`src/rtl/data_mem_arb_pkg.sv`:
```
// data_mem_arb_pkg: shared FSM encoding, requester ids and perf counter helpers for data_mem_arbiter.
package data_mem_arb_pkg;
  typedef enum logic [1:0] {
    IDLE  = 2'd0,
    ISSUE = 2'd1,
    WAIT  = 2'd2,
    RESP  = 2'd3
  } state_t;
  localparam logic REQ_CPU = 1'b0;
  localparam logic REQ_DBG = 1'b1;
  localparam int PERF_W = 16;
  function automatic logic [PERF_W-1:0] sat_inc(input logic [PERF_W-1:0] c, input logic en);
    return (en && c != '1) ? c + 1'b1 : c;
  endfunction
endpackage

```
`src/rtl/data_mem_arb_rr_pick.sv`:
```
// data_mem_arb_rr_pick: combinational 2-way round-robin picker.
module data_mem_arb_rr_pick
  import data_mem_arb_pkg::*;
(
  input  logic [1:0] req,
  input  logic       last_grant,
  output logic       gnt_valid,
  output logic       gnt_id
);
  always_comb begin
    gnt_valid = |req;
    gnt_id    = (&req) ? ~last_grant : (req[1] ? REQ_DBG : REQ_CPU);
  end
endmodule

```
`src/rtl/data_mem_arbiter.sv`:
```
// data_mem_arbiter: round-robin arbiter/sequencer for the single data memory port.
// Optional perf counters under DATA_MEM_ARBITER_PERF_EN.
module data_mem_arbiter
  import data_mem_arb_pkg::*;
#(
  parameter int   AW        = 32,
  parameter int   DW        = 32,
  parameter logic INIT_LAST = 1'b1
) (
  input  logic          clk,
  input  logic          rst_n,
  input  logic          m0_req,
  input  logic          m0_we,
  input  logic [AW-1:0] m0_addr,
  input  logic [DW-1:0] m0_wdata,
  input  logic [3:0]    m0_sign_mask,
  output logic          m0_ack,
  output logic [DW-1:0] m0_rdata,
  input  logic          m1_req,
  input  logic          m1_we,
  input  logic [AW-1:0] m1_addr,
  input  logic [DW-1:0] m1_wdata,
  input  logic [3:0]    m1_sign_mask,
  output logic          m1_ack,
  output logic [DW-1:0] m1_rdata,
  output logic [AW-1:0] mem_addr,
  output logic [DW-1:0] mem_wdata,
  output logic          mem_read,
  output logic          mem_write,
  output logic [3:0]    mem_sign_mask,
  input  logic [DW-1:0] mem_rdata,
`ifdef DATA_MEM_ARBITER_PERF_EN
  input  logic              perf_clr,
  output logic [PERF_W-1:0] perf_m0_cnt,
  output logic [PERF_W-1:0] perf_m1_cnt,
  output logic [PERF_W-1:0] perf_conflict_cnt,
`endif
  output logic          busy
);
  state_t        state;
  logic          last_grant, gid, gwe, gnt_valid, gnt_id, sel_we;
  logic [DW-1:0] rd;
  data_mem_arb_rr_pick u_pick (
    .req        ({m1_req, m0_req}),
    .last_grant (last_grant),
    .gnt_valid  (gnt_valid),
    .gnt_id     (gnt_id)
  );
  always_comb begin
    sel_we = (gnt_id == REQ_DBG) ? m1_we : m0_we;
    rd     = gwe ? '0 : mem_rdata;
  end
  always_ff @(posedge clk or negedge rst_n) begin
    if (!rst_n) begin
      state         <= IDLE;
      last_grant    <= INIT_LAST;
      gid           <= REQ_CPU;
      gwe           <= 1'b0;
      mem_addr      <= '0;
      mem_wdata     <= '0;
      mem_read      <= 1'b0;
      mem_write     <= 1'b0;
      mem_sign_mask <= '0;
      m0_ack        <= 1'b0;
      m1_ack        <= 1'b0;
      m0_rdata      <= '0;
      m1_rdata      <= '0;
      busy          <= 1'b0;
    end else begin
      m0_ack   <= 1'b0;
      m1_ack   <= 1'b0;
      m0_rdata <= '0;
      m1_rdata <= '0;
      case (state)
        IDLE: if (gnt_valid) begin
          state         <= ISSUE;
          busy          <= 1'b1;
          gid           <= gnt_id;
          gwe           <= sel_we;
          last_grant    <= gnt_id;
          mem_addr      <= (gnt_id == REQ_DBG) ? m1_addr : m0_addr;
          mem_wdata     <= (gnt_id == REQ_DBG) ? m1_wdata : m0_wdata;
          mem_sign_mask <= (gnt_id == REQ_DBG) ? m1_sign_mask : m0_sign_mask;
          mem_read      <= ~sel_we;
          mem_write     <= sel_we;
        end
        ISSUE: begin
          state     <= WAIT;
          mem_read  <= 1'b0;
          mem_write <= 1'b0;
        end
        WAIT: state <= RESP;
        RESP: begin
          // memory data is valid now; ack lands in the following IDLE cycle
          state    <= IDLE;
          busy     <= 1'b0;
          m0_ack   <= (gid == REQ_CPU);
          m1_ack   <= (gid == REQ_DBG);
          m0_rdata <= (gid == REQ_CPU) ? rd : '0;
          m1_rdata <= (gid == REQ_DBG) ? rd : '0;
        end
      endcase
    end
  end
`ifdef DATA_MEM_ARBITER_PERF_EN
  logic issue_en;
  always_comb issue_en = (state == IDLE) && gnt_valid;
  always_ff @(posedge clk or negedge rst_n) begin
    if (!rst_n) begin
      perf_m0_cnt       <= '0;
      perf_m1_cnt       <= '0;
      perf_conflict_cnt <= '0;
    end else if (perf_clr) begin
      perf_m0_cnt       <= '0;
      perf_m1_cnt       <= '0;
      perf_conflict_cnt <= '0;
    end else begin
      perf_m0_cnt       <= sat_inc(perf_m0_cnt, issue_en && gnt_id == REQ_CPU);
      perf_m1_cnt       <= sat_inc(perf_m1_cnt, issue_en && gnt_id == REQ_DBG);
      perf_conflict_cnt <= sat_inc(perf_conflict_cnt, state == IDLE && m0_req && m1_req);
    end
  end
`endif
endmodule

```
`config.mk`:
```
export PLATFORM = asap7
export DESIGN_NAME = data_mem_arbiter
export DESIGN_NICKNAME = d
export VERILOG_FILES = /design/src/rtl/data_mem_arb_pkg.sv /design/src/rtl/data_mem_arb_rr_pick.sv /design/src/rtl/data_mem_arbiter.sv
export SDC_FILE = /design/constraint.sdc
export NUM_CORES = 1
export LEC_CHECK = 0
export ABC_AREA = 1
export BUFFER_PORTS_ARGS = -buffer_cell BUFx2_ASAP7_75t_R
export CORE_MARGIN = 1
export CORE_UTILIZATION = 30
export CORNER = BC
export CTS_CLUSTER_DIAMETER = 15
export DETAILED_ROUTE_END_ITERATION = 8
export GPL_TIMING_DRIVEN = 1
export RECOVER_POWER = 50
export REMOVE_ABC_BUFFERS = 1
export SLEW_MARGIN = 30
export SYNTH_ARGS = -nofsm -noshare
export SYNTH_HDL_FRONTEND = slang
export SYNTH_SLANG_ARGS = --single-unit
```
`constraint.sdc`:
```
# times in ps, capacitances in fF
create_clock -name clk -period 170 [get_ports clk]
set_clock_uncertainty 10 [all_clocks]
set_input_delay 8.5 -clock clk [delete_from_list [all_inputs] [get_ports clk]]
set_output_delay 8.5 -clock clk [all_outputs]
set_load 10 [all_outputs]
```
======== After elaboration in Yosys (flattened, before gate mapping) ========
Cells that the tools add are included.
storage, ports and cells
  bits in registers ....................... 142
  input bits .............................. 174
  output and inout bits ................... 137
  logic and storage cells ................. 50
cells by class
  eq/ne operators ......................... 4
  mux-type cells .......................... 21
  bitwise gates (word level) .............. 3
  reduce and logical (&&, ||, !) cells .... 8
operators with widths
  operator                                             number
  2-to-1 mux 32 bit                                    7
  2-to-1 mux 1 bit                                     8
  case mux 2 bit (4 select lines)                      1
  AND reduction 2 bit                                  4
  case mux 1 bit (2 select lines)                      3
  equality test 2 bit, second input constant           2
  2-to-1 mux 4 bit                                     1
  nonzero test 2 bit                                   2
  NOT 1 bit                                            3
  equality test 2 x 1 -> 1 bit, second input constant  1
  logical NOT 2 bit                                    1
  2-to-1 mux 2 bit                                     1
  != test 2 bit, second input constant                 1
  OR reduction 2 bit                                   1

======== Logic depth before layout (Yosys ltp) ========
Gate-level depths: netlist (run 1).
  depth after elaboration ................. 6
  gate-level depth with buffers ........... 6
  depth with buffers taken out ............ 5

======== By module ========
From an unflattened synthesis (run 1), not the netlist that was laid out.
unflattened totals
  cell total of the unflattened synthesis .. 802
  area total of the unflattened synthesis .. 109.481 µm²
modules (own cells, without submodules)
  module                times used  cells each  area an instance (µm²)  seq. area each (µm²)
  data_mem_arbiter      1           799         109.219                 53.829
  data_mem_arb_rr_pick  1           3           0.262                   0.000

======== Least setup slack after synthesis (run 1) ========
Ideal clock, no wire load.
  path type ............................... reg-to-reg
  start ................................... register state[0]
  end ..................................... register m1_rdata[10]
  setup time .............................. 14.8 ps
  arrival ................................. 138.3 ps
  required time ........................... 145.2 ps
  setup slack ............................. 6.8 ps
  cell stages (with the launch flop) ...... 6
  path buffers ............................ 1
  period minus slack after synthesis ...... 163.2 ps
  cell sequence ........................... DFFASRHQNx1 INVx1 NAND2x1 NOR2x2 BUFx3 AND3x1
between the ends
  longest elaborated chain between the ends .. 2
RTL lines
  element                 line                     text
  start, declared         data_mem_arbiter.sv:40   state_t state;
  start signal, assigned  data_mem_arbiter.sv:55   state <= IDLE;
  start signal, assigned  data_mem_arbiter.sv:76   state <= ISSUE;
  start signal, assigned  data_mem_arbiter.sv:88   state <= WAIT;
  equality test 2 bit     data_mem_arbiter.sv:74   case (state)
  2-to-1 mux 32 bit       data_mem_arbiter.sv:74
  end signal, assigned    data_mem_arbiter.sv:100  m1_rdata <= (gid == REQ_DBG) ? rd : '0;
  end, declared           data_mem_arbiter.sv:25   output logic [DW-1:0] m1_rdata,
Every way passes these cells.
A chain may end at the register's enable or synchronous reset.

======== Worst setup path after layout (run 1) ========
  start ................................... register state[1]
  end ..................................... register mem_addr[20]
between the ends
  longest elaborated chain between the ends .. 2
RTL lines
  element                               line                    text
  logical NOT 2 bit                     data_mem_arbiter.sv:74
  AND reduction 2 bit (no source line)  --
  end signal, assigned                  data_mem_arbiter.sv:81  mem_addr <= (gnt_id == REQ_DBG) ? m1_addr : m0_addr;
  end, declared                         data_mem_arbiter.sv:26  output logic [AW-1:0] mem_addr,
Every way passes these cells.

==> results of run 1 <==
-- power groups by stage --
stage | Combinational (mW) | Sequential [mW] | Clock [mW]
finish | 4.53 | 1.77 | 1.21
CTS | 4.23 | 1.77 | 1.23
detailed placement | 4.05 | 1.79 | 0
global route | 4.69 | 1.79 | 1.27
floorplan | 3.09 | 1.82 | 0
global placement | 4.04 | 1.79 | 0
-- repair_timing --
| action | CTS | global route |
|---|---|---|
| hold endpoints to repair | 281 | 74 |
| pin swaps | 1 | 10 |
| cloned | 0 | 4 |
| setup buffers | 1 | 2 |
| hold buffers | 266 | 319 |
| gates resized for setup | 8 | 29 |
| endpoints found under the setup margin | 61 | 103 |
-- layout make-up --
cell class | count | area (µm²)
clock inverter | 11 | 0.977
sequential | 142 | 53.8
timing repair buffer | 949 | 72.6
tie | 142 | 6.21
fill | 1483 | 147
clock buffer | 20 | 3.85
inverter | 146 | 6.49
multi-input combinational | 363 | 36.6
tap | 134 | 3.91
-- flip-flops by register name, summed over array words and instances, names as in the netlist, 2 cells and up --
| signal | count |
|---|---|
| state | 2 |
| m0_rdata | 32 |
| mem_addr | 32 |
| mem_wdata | 32 |
| mem_sign_mask | 4 |
| m1_rdata | 32 |
-- through the flow --
| step | worst slack, ps | instances | utilization (%) | power [mW] | setup TNS, ps |
|---|---|---|---|---|---|
| floorplan | -476 | 793 | - | 4.91 | -36477 |
| global placement | -0.968 | 1284 | 40.8 | 5.82 | -5.46 |
| detailed placement | -3.41 | 1284 | 40.8 | 5.84 | -74.3 |
| CTS | -0.923 | 1582 | 48.3 | 7.23 | -10.6 |
| global route | -13.7 | 1907 | 55.7 | 7.74 | -329 |
| finish | -7.81 | 1907 | 55.7 | 7.51 | -60.2 |
-- path summary, 6_finish.rpt --
kind | from | endpoint | depth (start not counted)
worst min-delay path | m0_addr[9] | mem_addr[9]$_DFFE_PN0P_ | 5
worst max register to register | state[1]$_DFFE_PN0P_ | mem_addr[20]$_DFFE_PN0P_ | 6
min in group asynchronous | rst_n | m0_rdata[12]$_DFF_PN0_ | 5
worst min register to register | gid$_DFFE_PN0P_ | gid$_DFFE_PN0P_ | 1
max in group asynchronous | rst_n | m0_rdata[6]$_DFF_PN0_ | 6
worst max-delay path | state[1]$_DFFE_PN0P_ | mem_addr[20]$_DFFE_PN0P_ | 6
-- worst max-delay path: stages (launching register included) --
cell and delay (ps):
DFFASRHQNx1 52, NAND2x2 18, NOR2x2 16, INVx5 16, BUFx12f 18, NAND2x1 13, OAI21x1 8
-- synthesized netlist by cell type, types with 2 or more instances --
| library cell | instances | share of area, % |
|---|---|---|
| AND3x1 | 64 | 5.5 |
| NAND2x2 | 2 | 0.29 |
| BUFx2 | 15 | 1.1 |
| INVx2 | 2 | 0.12 |
| NAND2x1 | 77 | 6.7 |
| NOR2x2 | 2 | 0.29 |
| NOR2x1 | 69 | 6.0 |
| BUFx3 | 10 | 0.87 |
| OA21x2 | 2 | 0.20 |
| INVx1 | 144 | 6.2 |
| OAI21x1 | 142 | 16 |
| BUFx6f | 15 | 2.2 |
| BUFx4f | 2 | 0.23 |
| DFFASRHQNx1 | 142 | 53 |
| AOI21x1 | 2 | 0.23 |
-- kinds of logic (layout without fill, tap and decap cells) --
family	Yosys count	in the layout	synth area share (%)
compound gates	147	147	16.9
buf+inv	188	1126	10.7
flops	142	142	53.3
other cells	1	142	0.0433
simple gates	216	216	19.1
-- layer usage --
metal,vias up,routed length [µm],GRT usage (%)
M7,-,0,0
M6,0,0,0
M5,0,253,3.99
M4,237,307,2.99
M3,757,1820,18.1
M2,5504,1060,17.5
M1,4107,-,-
==> impl_metrics.csv, run 1 <==
group,metric,value,unit
routing,drtIter0Drc,141,
clocking,cts_max_level,4,
timing,fin_ws,-7.81,ps
power,internal_power,3.77,mW
floorplan,boundaryPins,311,
yosys,ys_types,19,
power,clkPwrFrac,16.1,%
final_layout,diodes,0,
clocking,cts_tree,"built",
routing,wire_per_inst,1.80,µm
timing,clock.fmax,5620,MHz
timing,whs,-25.7,ps
final_layout,design_area,184,µm²
grt,grt_max_degree,35,
floorplan,dieArea,414,µm²
final_layout,syn_to_final_growth,82.6,%
power,peakVddDrop,12200,µV
final_layout,drive_gt1_share,56.1,%
routing,vias,10600,
clocking,clkSinkCount,142,
setup_path,worstPathRequired,207,ps
setup_path,arrival,215,ps
clocking,numCtsBuffers,17,
timing,slew_headroom,59.3,%
floorplan,core,331,µm²
clocking,cts.clk_slew.worst_paths,13,ps
routing,drt_wl_total,3.44,mm
floorplan,die_w,20.3,µm
timing,period_share,105,%
place,gp_congestion,0.560,
power,leakage,92.2,nW
grt,grt_overflow,0,
power,power_frac_comb,60.3,%
setup_path,start_kind,"register",
floorplan,start_util,30.5,%
routing,dr.pass1.iters,4,
grt,track_usage,8.69,%
final_layout,final_common_cell,"BUFx2",
setup_path,crit_path_end_kind,"register",
power,pwr-share-seq,23.6,%
routing,viasPerCell,5.56,
yosys,yosysSeqAreaShare,53.3,%
setup_path,cp_max_fo,16,
timing,grt_setup_unrepaired,"yes",
outcome,violations,"hold timing, setup timing",
yosys,ys_ff_latch,142,
hold_path,hp-class,"input pin to register",
timing,hold_viol_final,73,
power,switchingPower,3.74,mW
timing,worstMarginPinSlew,130,ps
yosys,synth_cells,694,
place,dp_hpwl,2.18,mm
yosys,async_flop_share,100,%
floorplan,die_y,20.3,µm
yosys,synth_flop_cell,"DFFASRHQNx1",
final_layout,fin_nets,1935,
power,p_sw_share,49.8,%
setup_path,critical_path_class,"register to register",
timing,setup_violations,25,
yosys,synthesis.area,101,µm²
final_layout,layout_common_cells,"BUFx2 (896), INVx1 (143), OAI21x1 (142), DFFASRHQNx1 (142), TIEHIx1 (142)",
clocking,cts_buffer_depth,2,
clocking,clk_latency,63,ps
flow_run,cap_violations,0,
clocking,cts_root_buf,"BUFx4",
routing,drcViolationCount,0,
floorplan,rows,67,
routing,ant_nets,0,
timing,finalMaxSlewViolations,0,
yosys,yosysWarnings,1,
grt,first_global_vias,9146,
yosys,syn_avg_cell_area,0.146,µm²
setup_path,ff2ff_setup_slack,-8,ps
outcome,status,"finished with violations",
grt,grt_pass1_wl,4.54,mm
place,dpl-instance-area,135,µm²
timing,fin_crit,178,ps
power,cellPowerDensity,40700,mW/mm²
place,portBuffers,310,
Note: power is estimated with default switching activity, not from simulation.
==> run 2: changes to the inputs <==
TNS_END_PERCENT = 5   (was unset)
==> run 2 against run 1 <==
The flow still finishes with violations (hold timing, setup timing). Register-to-register slack gained 7 ps. Die area unchanged. Sequential power about the same. Core utilization fell by 0.12 points. Total power is 0.47% lower. Setup slack gained 6.6 ps. Via count is 0.29% lower. Global-route usage barely moved. Routed wire length shrank 0.67%. Clock power about the same. Sequential share of layout area is 0.062 points higher.
==> impl_metrics.csv, run 2 (same netlist as run 1, synthesis figures left out) <==
group,metric,value,unit
setup_path,r2r-start,"state[1]$_DFFE_PN0P_",
grt,first_global_vias,9141,
timing,whs,-25.9,ps
grt,grt_max_degree,35,
final_layout,fin_nets,1934,
place,portBuffers,310,
clocking,cts_max_level,4,
clocking,cts_root_buf,"BUFx4",
floorplan,die_y,20.3,µm
timing,setup-tns-final,-6.77,ps
setup_path,ff2ff_setup_slack,-1,ps
power,peakVddDrop,11700,µV
floorplan,start_util,30.5,%
timing,clock.fmax,5840,MHz
clocking,clkSinkCount,142,
place,dp_hpwl,2.18,mm
setup_path,worstPathRequired,207,ps
routing,drt_wl_total,3.42,mm
routing,ant_nets,0,
timing,period_share,101,%
hold_path,hold_start,"m0_addr[9]",
final_layout,drive_gt1_share,56.0,%
floorplan,dieArea,414,µm²
hold_path,min_to,"mem_addr[9]$_DFFE_PN0P_",
setup_path,slowest_stage,"DFFASRHQNx1",
routing,wl_m3,1.81,mm
timing,setup_violations,12,
power,power,7.48,mW
place,gp_congestion,0.560,
routing,wire_per_inst,1.79,µm
final_layout,syn_to_final_growth,82.2,%
floorplan,core,331,µm²
grt,grt_pass1_wl,4.54,mm
routing,drtIter0Drc,169,
timing,worstMarginPinSlew,127,ps
routing,m2_length,1.05,mm
final_layout,final_common_cell,"BUFx2",
routing,viasPerCell,5.55,
flow_run,cap_violations,0,
floorplan,rows,67,
final_layout,layout_common_cells,"BUFx2 (897), INVx1 (143), OAI21x1 (142), DFFASRHQNx1 (142), TIEHIx1 (142)",
setup_path,critical_path.max_stage_delay,51,ps
routing,wl_m4,305,µm
clocking,numCtsBuffers,17,
clocking,cts.clk_slew.worst_paths,13,ps
setup_path,cp_max_fo,9,
place,place_inst,1284,
final_layout,diodes,0,
hold_path,min_path_cells,5,
outcome,status,"finished with violations",
setup_path,r2r-end,"mem_wdata[21]$_DFFE_PN0P_",
timing,slew_headroom,60.3,%
setup_path,path_cells,"NAND2x2, NOR2x2, BUFx6f, BUFx6f, OAI21x1, OAI21x1",
setup_path,cp_top_family,"flip-flops",
timing,fin_ws,-1.19,ps
setup_path,critPathBufInv,2,
setup_path,arrival,208,ps
setup_path,critical_path_class,"register to register",
timing,fin_crit,171,ps
grt,track_usage,8.69,%
outcome,violations,"hold timing, setup timing",
floorplan,die_w,20.3,µm
hold_path,hp-class,"input pin to register",
routing,drcViolationCount,0,
routing,dr.pass1.iters,3,
power,cellPowerDensity,40600,mW/mm²
clocking,cts_buffer_depth,2,
timing,finalMaxSlewViolations,0,
clocking,clk_latency,62,ps
power,leakage,91.7,nW
grt,grt_overflow,0,
setup_path,reg2reg_depth,6,
setup_path,crit_path_end_kind,"register",
floorplan,boundaryPins,311,
routing,vias,10600,
timing,hold_viol_final,72,
final_layout,finalNonFillerCells,1906,
setup_path,start_kind,"register",
clocking,cts_tree,"built",
timing,grt_setup_unrepaired,"yes",
final_layout,design_area,184,µm²
place,dpl-instance-area,135,µm²
==> run 2: cell count changes in the layout (fill, tap and decap cells not counted), sizes merged <==
cell  change
BUF       -1
==> run 2: area by class of cell <==
| cell class | count | area [µm²] |
|---|---|---|
| Clock inverter | 11 | 0.977 |
| Tie cell | 142 | 6.21 |
| Fill cell | 1489 | 147 |
| Timing Repair Buffer | 948 | 72.3 |
| Clock buffer | 20 | 3.85 |
| Inverter | 146 | 6.49 |
| Sequential cell | 142 | 53.8 |
| Multi-Input combinational cell | 363 | 36.5 |
| Tap cell | 134 | 3.91 |
==> run 2: how the worst max path moves through the flow <==
stage | start | cells past startpoint | end
after detailed placement | state[1]$_DFFE_PN0P_ | 6 | mem_wdata[26]$_DFFE_PN0P_
after CTS | state[1]$_DFFE_PN0P_ | 6 | mem_addr[24]$_DFFE_PN0P_
final | state[1]$_DFFE_PN0P_ | 6 | mem_wdata[21]$_DFFE_PN0P_
after global placement | state[1]$_DFFE_PN0P_ | 6 | mem_wdata[26]$_DFFE_PN0P_
after floorplan | state[1]$_DFFE_PN0P_ | 5 | mem_addr[0]$_DFFE_PN0P_
after global routing | state[1]$_DFFE_PN0P_ | 6 | mem_wdata[0]$_DFFE_PN0P_
==> run 2: routing by layer <==
metal / share of wire [%] / global-route usage (%)
M2: 31 / 17.5
M3: 53 / 18.1
M4: 8.9 / 2.99
M5: 7.2 / 3.99
M6: 0 / 0
M7: 0 / 0
==> run 2: worst min-delay path, stage by stage <==
cell,delay (ps)
BUFx2,10
BUFx2,12
BUFx2,13
OAI21x1,9
OAI21x1,7
==> run 2: report_power, final <==
group          switching [mW]  internal (mW)
sequential              0.141           1.63
combinational            3.04           1.46
clock                   0.539          0.668
total                    3.72           3.75
==> run 2: timing repair <==
| action | 4_1_cts | 5_1_grt |
|---|---|---|
| setup buffers | 0 | 3 |
| endpoints found under the setup margin | 61 | 102 |
| cloned | 0 | 3 |
| endpoints found under the hold margin | 281 | 74 |
| pin swaps | 1 | 22 |
| gates resized for setup | 7 | 24 |
| hold buffers | 266 | 319 |
==> run 2: stage by stage <==
| step | worst slack (ps) | hold WS [ps] | util [%] |
|---|---|---|---|
| floorplan | -476 | -27.3 | - |
| global placement | -0.968 | 11.0 | 40.8 |
| detailed placement | -3.41 | 11.2 | 40.8 |
| CTS | -1.19 | -53.4 | 48.2 |
| global route | -5.09 | -29.9 | 55.6 |
| finish | -1.19 | -25.9 | 55.6 |
==> run 3: changes to the inputs <==
CORE_ASPECT_RATIO = 0.9   (was unset)
==> run 3 against run 2 <==
Largest power group unchanged. Count of clock-buffer cells in the layout rose by 8. The run still ends with hold timing, setup timing unresolved. Critical endpoint is now mem_addr[30]$_DFFE_PN0P_. Via count fell by 0.32%. Core utilization fell by 0.43 points. Highest routed layer unchanged. Maximum frequency fell by 0.50%. Largest cell class unchanged. First-iteration DRC count fell by 18%. Routed wire length fell by 1.3%. Clock power rose by 9%.
==> impl_metrics.csv, run 3 (same netlist as run 1, synthesis figures left out) <==
group,metric,value,unit
setup_path,cp_max_fo,13,
floorplan,core,333,µm²
floorplan,dieArea,414,µm²
timing,fin_ws,-2.05,ps
setup_path,start_kind,"register",
routing,highest_layer,"M5",
final_layout,n_fill_cell,1545,
power,peakVddDrop,10500,µV
power,power,7.55,mW
clocking,clk_latency,61,ps
floorplan,boundaryPins,311,
setup_path,r2r-end,"mem_addr[30]$_DFFE_PN0P_",
routing,wl_m3,1.78,mm
timing,setup-tns-final,-10.2,ps
clocking,cts_buffer_depth,2,
final_layout,fin_nets,1928,
place,gp_congestion,0.563,
final_layout,syn_to_final_growth,81.9,%
grt,track_usage,8.48,%
setup_path,cp-endpoint,"mem_addr[30]$_DFFE_PN0P_",
floorplan,die_w,21.3,µm
setup_path,critical_path_class,"register to register",
clocking,cts.clk_slew.worst_paths,12,ps
timing,clock.fmax,5810,MHz
routing,drt_wl_total,3.38,mm
timing,worstMarginPinSlew,126,ps
clocking,clkSinkCount,142,
routing,drcViolationCount,0,
hold_path,hp-class,"input pin to register",
routing,ant_nets,0,
outcome,status,"finished with violations",
timing,fin_crit,172,ps
timing,hold_viol_final,71,
timing,period_share,101,%
final_layout,seqCellArea,53.8,µm²
setup_path,ff2ff_setup_slack,-2,ps
timing,finalMaxSlewViolations,0,
routing,vias,10500,
routing,m2_length,1.02,mm
place,portBuffers,310,
flow_run,cap_violations,0,
grt,grt_overflow,0,
routing,wl_m4,321,µm
timing,grt_setup_unrepaired,"yes",
grt,first_global_vias,8933,
grt,grt_pass1_wl,4.45,mm
floorplan,start_util,30.3,%
setup_path,worstPathRequired,207,ps
final_layout,drive_gt1_share,55.8,%
setup_path,reg2reg_depth,6,
setup_path,r2r-start,"state[0]$_DFFE_PN0P_",
routing,wire_per_inst,1.78,µm
routing,dr.pass1.iters,4,
final_layout,layout_common_cells,"BUFx2 (899), INVx1 (144), OAI21x1 (142), DFFASRHQNx1 (142), TIEHIx1 (142)",
routing,drtIter0Drc,139,
clocking,cts_root_buf,"BUFx4",
power,leakage,91.2,nW
floorplan,rows,64,
timing,slew_headroom,60.7,%
outcome,violations,"hold timing, setup timing",
clocking,numCtsBuffers,17,
clocking,cts_tree,"built",
setup_path,crit_path_end_kind,"register",
routing,viasPerCell,5.56,
clocking,cts_max_level,4,
final_layout,multiInputGateArea,36.5,µm²
floorplan,die_y,19.4,µm
place,dp_hpwl,2.10,mm
grt,grt_max_degree,58,
final_layout,diodes,0,
power,cellPowerDensity,41100,mW/mm²
timing,setup_violations,13,
setup_path,arrival,209,ps
final_layout,final_common_cell,"BUFx2",
timing,whs,-27.1,ps
setup_path,startpoint,"state[0]$_DFFE_PN0P_",
run 3: layout make-up:
type	count	area share, %
tap	128	2.03
inverter	146	3.50
multi-input combinational	363	19.8
timing repair buffer	942	39.0
sequential	142	29.3
clock inverter	3	0.119
tie	142	3.38
clock buffer	28	2.79
run 3: timing repair:
action	CTS	global route
endpoints found under the setup margin	39	109
setup buffers	1	2
gates cloned	0	1
hold buffers	265	318
hold endpoints to repair	279	74
gates resized for setup	1	16
pin swaps	0	6
run 3: power by group:
| group | internal [mW] | switching [mW] |
|---|---|---|
| sequential | 1.63 | 0.142 |
| combinational | 1.44 | 3.02 |
| clock | 0.830 | 0.491 |
| total | 3.90 | 3.66 |
run 3: stage by stage:
stage / worst slack [ps] / util (%) / hold slack, ps / cells / instance area [µm²]
after CTS: -1.27 / 48.1 / -54.2 / 1574 / 160
final: -2.05 / 55.1 / -27.1 / 1894 / 184
after global placement: 2.49 / 40.6 / 11.0 / 1277 / 135
after detailed placement: -0.0233 / 40.6 / 10.0 / 1277 / 135
after floorplan: -476 / - / -27.3 / 793 / 103
after global routing: -9.28 / 55.1 / -29.9 / 1894 / 184
run 3: layer usage:
layer  vias to the layer above  GRT usage (%)
M1                        4093              -
M2                        5485           16.7
M3                         729           16.9
M4                         233           3.49
M5                           0           4.58
M6                           0              0
M7                           -              0
run 3: critical path, cell delays in order (launching register included):
cell	delay (ps)
DFFASRHQNx1	51
NAND2x2	12
NOR2x2	12
BUFx6f	20
BUFx6f	22
OAI21x1	13
OAI21x1	11
run 3: worst min path at each step:
stage	slack [ps]	cells past startpoint	to	from
2_1_floorplan	-27	0	last_grant$_DFFE_PN1P_	rst_n
3_3_place_gp	11	2	m0_rdata[0]$_DFF_PN0_	mem_rdata[0]
3_5_place_dp	10	1	m0_rdata[16]$_DFF_PN0_	rst_n
4_1_cts	-54	3	mem_wdata[27]$_DFFE_PN0P_	m0_wdata[27]
5_1_grt	-30	5	mem_wdata[3]$_DFFE_PN0P_	m1_wdata[3]
6_report	-27	5	mem_addr[18]$_DFFE_PN0P_	m0_addr[18]
